**config.mk**
```make
export PLATFORM = ihp-sg13g2
export DESIGN_NAME = cbb_ecc_dec_pipe
export DESIGN_NICKNAME = d
export VERILOG_FILES = /design/src/rtl/cbb_ecc_dec_pipe.sv
export SDC_FILE = /design/constraint.sdc
export NUM_CORES = 1
export LEC_CHECK = 0
export BUFFER_PORTS_ARGS = -buffer_cell sg13g2_buf_2
export CORE_ASPECT_RATIO = 1.5
export CORE_MARGIN = 22
export CORE_UTILIZATION = 56
export CTS_CLUSTER_DIAMETER = 30
export DETAILED_ROUTE_END_ITERATION = 12
export PLACE_DENSITY = 0.79
export RECOVER_POWER = 50
export SLEW_MARGIN = 25
export SYNTH_ARGS = -nofsm -noshare
export SYNTH_HDL_FRONTEND = slang
export SYNTH_SLANG_ARGS = --single-unit
export TNS_END_PERCENT = 100
```
**constraint.sdc**
```tcl
create_clock -name clk -period 1.8 [get_ports clk]
set_input_delay 0.18 -clock clk [delete_from_list [all_inputs] [get_ports clk]]
set_output_delay 0.18 -clock clk [all_outputs]
set_load 0.1 [all_outputs]
```
**src/rtl/cbb_ecc_dec_pipe.sv**
```systemverilog
// cbb_ecc_dec_pipe: two-stage SECDED (extended Hamming) decoder with valid/ready flow, error counters and first-error log.
// Optional CBB_ECC_DEC_ERR_INJ_EN adds inj_mask, XORed onto the incoming codeword for error injection.
module cbb_ecc_dec_pipe #(
    parameter int DW = 32,
    parameter int EW = 7,
    parameter int TW = 8,
    parameter int CW = 16
) (
    input  logic             clk,
    input  logic             rst_n,
    input  logic             in_valid,
    output logic             in_ready,
    input  logic [DW+EW-1:0] in_data,
    input  logic [TW-1:0]    in_tag,
    output logic             out_valid,
    input  logic             out_ready,
    output logic [DW-1:0]    out_data,
    output logic [TW-1:0]    out_tag,
    output logic             out_sec,
    output logic             out_ded,
    output logic [CW-1:0]    sec_cnt,
    output logic [CW-1:0]    ded_cnt,
    input  logic             cnt_clr,
    output logic             log_valid,
    output logic [TW-1:0]    log_tag,
    output logic [EW-2:0]    log_syn,
    output logic             log_ded,
    input  logic             log_clr
`ifdef CBB_ECC_DEC_ERR_INJ_EN
    ,
    input  logic [DW+EW-1:0] inj_mask
`endif
);
    localparam int SW = EW - 1;

    if ((1 << SW) < DW + EW) begin : g_bad_param
        $error("cbb_ecc_dec_pipe: EW=%0d too small for DW=%0d", EW, DW);
    end

    // Hamming position of data bit i: the i-th non-power-of-two position from 3.
    function automatic int dpos(input int i);
        int p;
        int n;
        p = 2;
        n = -1;
        while (n < i) begin
            p++;
            if ((p & (p - 1)) != 0) n++;
        end
        return p;
    endfunction

    logic [SW-1:0] pos [DW];
    for (genvar g = 0; g < DW; g++) begin : g_pos
        localparam int P = dpos(g);
        assign pos[g] = P[SW-1:0];
    end

    logic [DW+EW-1:0] cw;
`ifdef CBB_ECC_DEC_ERR_INJ_EN
    assign cw = in_data ^ inj_mask;
`else
    assign cw = in_data;
`endif

    logic          s1_valid_q, s2_valid_q, s1_par_q, s1_par_d;
    logic [SW-1:0] s1_syn_q, s1_syn_d, s2_syn_q;
    logic [DW-1:0] s1_data_q, s2_data_q, s2_data_d, flip;
    logic [TW-1:0] s1_tag_q, s2_tag_q;
    logic          s2_sec_q, s2_ded_q, s2_sec_d, s2_ded_d;
    logic [CW-1:0] sec_cnt_q, ded_cnt_q, sec_cnt_d, ded_cnt_d;
    logic          log_valid_q, log_valid_d, log_ded_q;
    logic [TW-1:0] log_tag_q;
    logic [SW-1:0] log_syn_q;
    logic          s2_load, in_fire, out_fire, log_cap, nz, pow2;

    assign s2_load  = s1_valid_q & (~s2_valid_q | out_ready);
    assign in_ready = ~s1_valid_q | s2_load;
    assign in_fire  = in_valid & in_ready;
    assign out_fire = s2_valid_q & out_ready;

    always_comb begin
        s1_syn_d = cw[DW+:SW];
        for (int i = 0; i < DW; i++) s1_syn_d = cw[i] ? s1_syn_d ^ pos[i] : s1_syn_d;
        s1_par_d = ^cw;
    end

    // A syndrome equal to no data position and no check position is uncorrectable.
    always_comb begin
        for (int i = 0; i < DW; i++) flip[i] = s1_syn_q == pos[i];
        nz        = |s1_syn_q;
        pow2      = nz & ~|(s1_syn_q & (s1_syn_q - SW'(1)));
        s2_ded_d  = nz & (~s1_par_q | (~|flip & ~pow2));
        s2_sec_d  = s1_par_q & ~s2_ded_d;
        s2_data_d = s2_ded_d ? s1_data_q : s1_data_q ^ flip;
    end

    always_comb begin
        sec_cnt_d   = cnt_clr ? CW'(out_fire & s2_sec_q)
                              : sec_cnt_q + CW'(out_fire & s2_sec_q & ~&sec_cnt_q);
        ded_cnt_d   = cnt_clr ? CW'(out_fire & s2_ded_q)
                              : ded_cnt_q + CW'(out_fire & s2_ded_q & ~&ded_cnt_q);
        log_cap     = out_fire & (s2_sec_q | s2_ded_q) & (~log_valid_q | log_clr);
        log_valid_d = log_cap | (log_valid_q & ~log_clr);
    end

    always_ff @(posedge clk or negedge rst_n) begin
        if (!rst_n) begin
            s1_valid_q  <= 1'b0;
            s1_syn_q    <= '0;
            s1_par_q    <= 1'b0;
            s1_data_q   <= '0;
            s1_tag_q    <= '0;
            s2_valid_q  <= 1'b0;
            s2_syn_q    <= '0;
            s2_data_q   <= '0;
            s2_tag_q    <= '0;
            s2_sec_q    <= 1'b0;
            s2_ded_q    <= 1'b0;
            sec_cnt_q   <= '0;
            ded_cnt_q   <= '0;
            log_valid_q <= 1'b0;
            log_tag_q   <= '0;
            log_syn_q   <= '0;
            log_ded_q   <= 1'b0;
        end else begin
            if (in_ready) s1_valid_q <= in_valid;
            if (in_fire) begin
                s1_syn_q  <= s1_syn_d;
                s1_par_q  <= s1_par_d;
                s1_data_q <= cw[DW-1:0];
                s1_tag_q  <= in_tag;
            end
            if (~s2_valid_q | out_ready) s2_valid_q <= s1_valid_q;
            if (s2_load) begin
                s2_syn_q  <= s1_syn_q;
                s2_data_q <= s2_data_d;
                s2_tag_q  <= s1_tag_q;
                s2_sec_q  <= s2_sec_d;
                s2_ded_q  <= s2_ded_d;
            end
            sec_cnt_q   <= sec_cnt_d;
            ded_cnt_q   <= ded_cnt_d;
            log_valid_q <= log_valid_d;
            if (log_cap) begin
                log_tag_q <= s2_tag_q;
                log_syn_q <= s2_syn_q;
                log_ded_q <= s2_ded_q;
            end
        end
    end

    assign out_valid = s2_valid_q;
    assign out_data  = s2_data_q;
    assign out_tag   = s2_tag_q;
    assign out_sec   = s2_sec_q;
    assign out_ded   = s2_ded_q;
    assign sec_cnt   = sec_cnt_q;
    assign ded_cnt   = ded_cnt_q;
    assign log_valid = log_valid_q;
    assign log_tag   = log_tag_q;
    assign log_syn   = log_syn_q;
    assign log_ded   = log_ded_q;
endmodule

```
==> results.py <==
metrics = {
    "worst_setup_path": {
        "required_ns": 2.04,
        "critical_path.startpoint": "sec_cnt[4]",
        "startpoint_type": "register",
        "crit_path_max_fanout": 5,
        "reg2reg_from": "sec_cnt[4]",
        "worstPathArrival_ns": 1.58,
        "worstSetupPathType": "register to register",
        "max_stage_delay_ns": 0.26,
        "critical_path.cell_chain": "and3_1 > nand4_1 > or3_1 > and4_2 > nand3_1 > xor2_1 > nor2_1",
        "endpoint_kind": "register",
        "cpMaxStageDelayCell": "or3_1",
    },
    "drt": {
        "metal3_length_um": 10300,
        "drt-initial-drc-count": 252,
        "drt-total-wl_um": 25600,
        "route.antenna.remaining_nets": 0,
        "first_pass_iters": 5,
        "drc_errors": 0,
        "wire_per_inst_um": 29.5,
        "vias_per_cell": 5.97,
        "wl_metal4_um": 1060,
        "drt-metal2-wl_um": 14200,
        "vias": 5197,
    },
    "place": {
        "postPlaceCellArea_um2": 14200,
        "routabilityCongestion": 0.581,
        "io_buffers": 144,
        "pre_cts_ws_ns": 0.467,
        "dpl.hpwl_um": 20000,
    },
    "synthesis": {
        "ys_ff_latch": 145,
        "syn_nets": 684,
        "synth.most_common_cell": "dfrbpq_1",
        "ys_seq_area_frac": 0.561,
        "syn_avg_cell_area_um2": 20.1,
        "yosysTopAreaCell": "dfrbpq_1",
        "synthFlopType": "dfrbpq_1",
        "syn_inst": 631,
        "yosys-top-cells-count": "dfrbpq_1, xnor2_1, mux2_1",
        "syn-cell-area_um2": 12700,
        "yosysUniqueCellTypes": 31,
        "synth.top_cell.area_share": 0.561,
        "synth_area_leaders": "dfrbpq_1, xnor2_1, mux2_1",
        "synth.yosys.warnings": 1,
    },
    "power": {
        "clock_power_share": 0.307,
        "sequentialPowerShare": 0.446,
        "p_comb_frac": 0.247,
        "switching_share": 0.301,
        "p_int_mw": 8.70,
        "p_leak_nw": 528,
        "p_per_area_nw_per_um2": 789,
        "ir_drop_mv": 15.8,
        "switchingPower_mw": 3.74,
    },
    "timing": {
        "setup_viol": 0,
        "finalCritPeriodShare": 0.746,
        "fin_ws_ns": 0.457,
        "skew_ns": 0.00704,
        "hold_viol": 0,
        "timing.slew.headroom": 0.819,
        "tightest_slew_ns": 0.454,
        "finalMaxSlewViolations": 0,
        "fmax_mhz": 745,
        "post-route-min-period_ns": 1.34,
        "tns_ns": 0,
        "grt_setup_unrepaired": "false",
        "drv_fanout": 1,
    },
    "clocking": {
        "clk_pin_slew_ns": 0.02,
        "cts_buffers": 49,
        "worstSkewPairLatency_ns": 0.36,
        "cts-root-buf": "buf_8",
        "clock_sinks": 145,
        "clockBufferDepth": 3,
        "cts_tree": "built",
        "h-tree-depth": 5,
    },
    "die": {
        "nWellTaps": 0,
        "rows": 48,
        "die_h_um": 228,
        "io_pins": 145,
        "dieArea_um2": 38100,
        "core_area_um2": 22200,
        "die_w_um": 167,
        "initial_utilization": 0.570,
    },
    "grt": {
        "antenna_found_initial": 0,
        "gr-usage-all-layers": 0.0919,
        "grt.overflow.total": 0,
        "grt_max_degree": 17,
        "grt_first_pass_wirelength_um": 39300,
        "grt_pass1_vias": 5345,
    },
    "outcome": {
        "status": "complete, but fails checks",
        "violations": "max-fanout violations",
    },
    "cells_and_area": {
        "design_area_um2": 15800,
        "final_util": 0.711,
        "layout.nets": 910,
        "syn_to_final_growth_pct": 24.6,
        "final_layout_size_suffix_gt1_frac": 0.189,
        "antenna_cells": 0,
    },
    "flow_run": {
        "drv_cap": 0,
    },
    "min_path": {
        "hp-start": "in_data[18]",
        "holdCritPathClass": "input pin to register",
    },
}
==> cell usage in the layout, fill, tap and decap left out, types with 2 or more instances in the layout <==
master / n
dfrbpq_1: 145
buf_2: 106
xnor2_1: 102
buf_1: 94
mux2_1: 66
nand2_1: 64
nor2_1: 54
o21ai_1: 47
buf_8: 33
xor2_1: 30
inv_1: 19
buf_16: 16
nand4_1: 12
nand3_1: 11
nor3_1: 11
nand2b_1: 10
dlygate4sd3_1: 8
nor4_1: 6
and2_1: 5
a21oi_1: 5
or2_1: 5
and3_1: 3
nand3b_1: 3
buf_4: 3
and4_2: 2
nor3_2: 2
or3_1: 2
==> per-stage QoR <==
stage	std cells	total power [mW]	hold slack [ns]
after floorplan	631	7.95	0.263
after global placement	798	8.66	0.273
after detailed placement	798	8.73	0.278
after CTS	869	12.6	0.00532
after global routing	870	12.9	0.000305
final	870	12.4	0.0281
==> worst max-delay path: cells and delay by family (launching register included) <==
family | cells | cell delay [ns]
DFF | 1 | 0.22
xor gates and xnor gates | 1 | 0.11
and+or+nand+nor | 6 | 0.89
==> metal layers <==
metal | share of wire | vias up | global-route usage
Metal5 | 0 | - | 0
Metal4 | 0.041 | 0 | 0.00457
Metal3 | 0.40 | 114 | 0.129
Metal2 | 0.56 | 2396 | 0.250
Metal1 | - | 2687 | -
==> kinds of logic (layout without fill, tap and decap cells) <==
logic type             count (synthesis)  in the layout  synth area share
XOR/XNOR                             132            132             0.151
flip-flops                           145            145             0.561
multiplexers                          66             66            0.0945
AND/OR/NAND/NOR                      193            193             0.129
AO/OA/AOI/OAI                         54             54            0.0391
buffers and inverters                 41            280            0.0252
==> registers in the layout, indices dropped and copies added, names as in the netlist, 6 cells and up <==
signal	cells
s1_tag_q	8
s1_data_q	32
sec_cnt	16
s1_syn_q	6
log_syn	6
s2_syn_q	6
log_tag	8
out_tag	8
ded_cnt	16
out_data	32
==> layout make-up <==
class	instances	area, um^2
timing repair buffer	211	1820
multi-input combinational	445	5240
clock buffer	49	1500
fill	969	6430
clock inverter	15	81.6
sequential	145	7100
inverter	5	29.0
==> final timing paths <==
| kind | cells after the start | endpoint | slack (ns) |
|---|---|---|---|
| setup / recovery | 7 | sec_cnt[6] | 0.46 |
| hold / removal | 2 | s1_data_q[18] | 0.03 |
| setup reg to reg | 7 | sec_cnt[6] | 0.46 |
| hold reg to reg | 2 | out_data[2] | 0.28 |
| max in group asynchronous | 4 | s1_data_q[15] | 0.94 |
| min in group asynchronous | 2 | s1_data_q[31] | 0.27 |
==> timing repair <==
| action | CTS | global route |
|---|---|---|
| hold buffers | 7 | 1 |
| endpoints found under the hold margin | 8 | 1 |
| setup buffers | 0 | 0 |
| resized for setup | 0 | 0 |
==> power by group through the flow <==
stage	Sequential, mW	Combinational, mW	Clock, mW
final	5.55	3.08	3.82
after global routing	5.62	3.25	4.00
after CTS	5.57	3.16	3.84
after detailed placement	5.59	3.14	0
after global placement	5.57	3.09	0
after floorplan	6.91	1.04	0
Power figures use the tool's default switching activity.
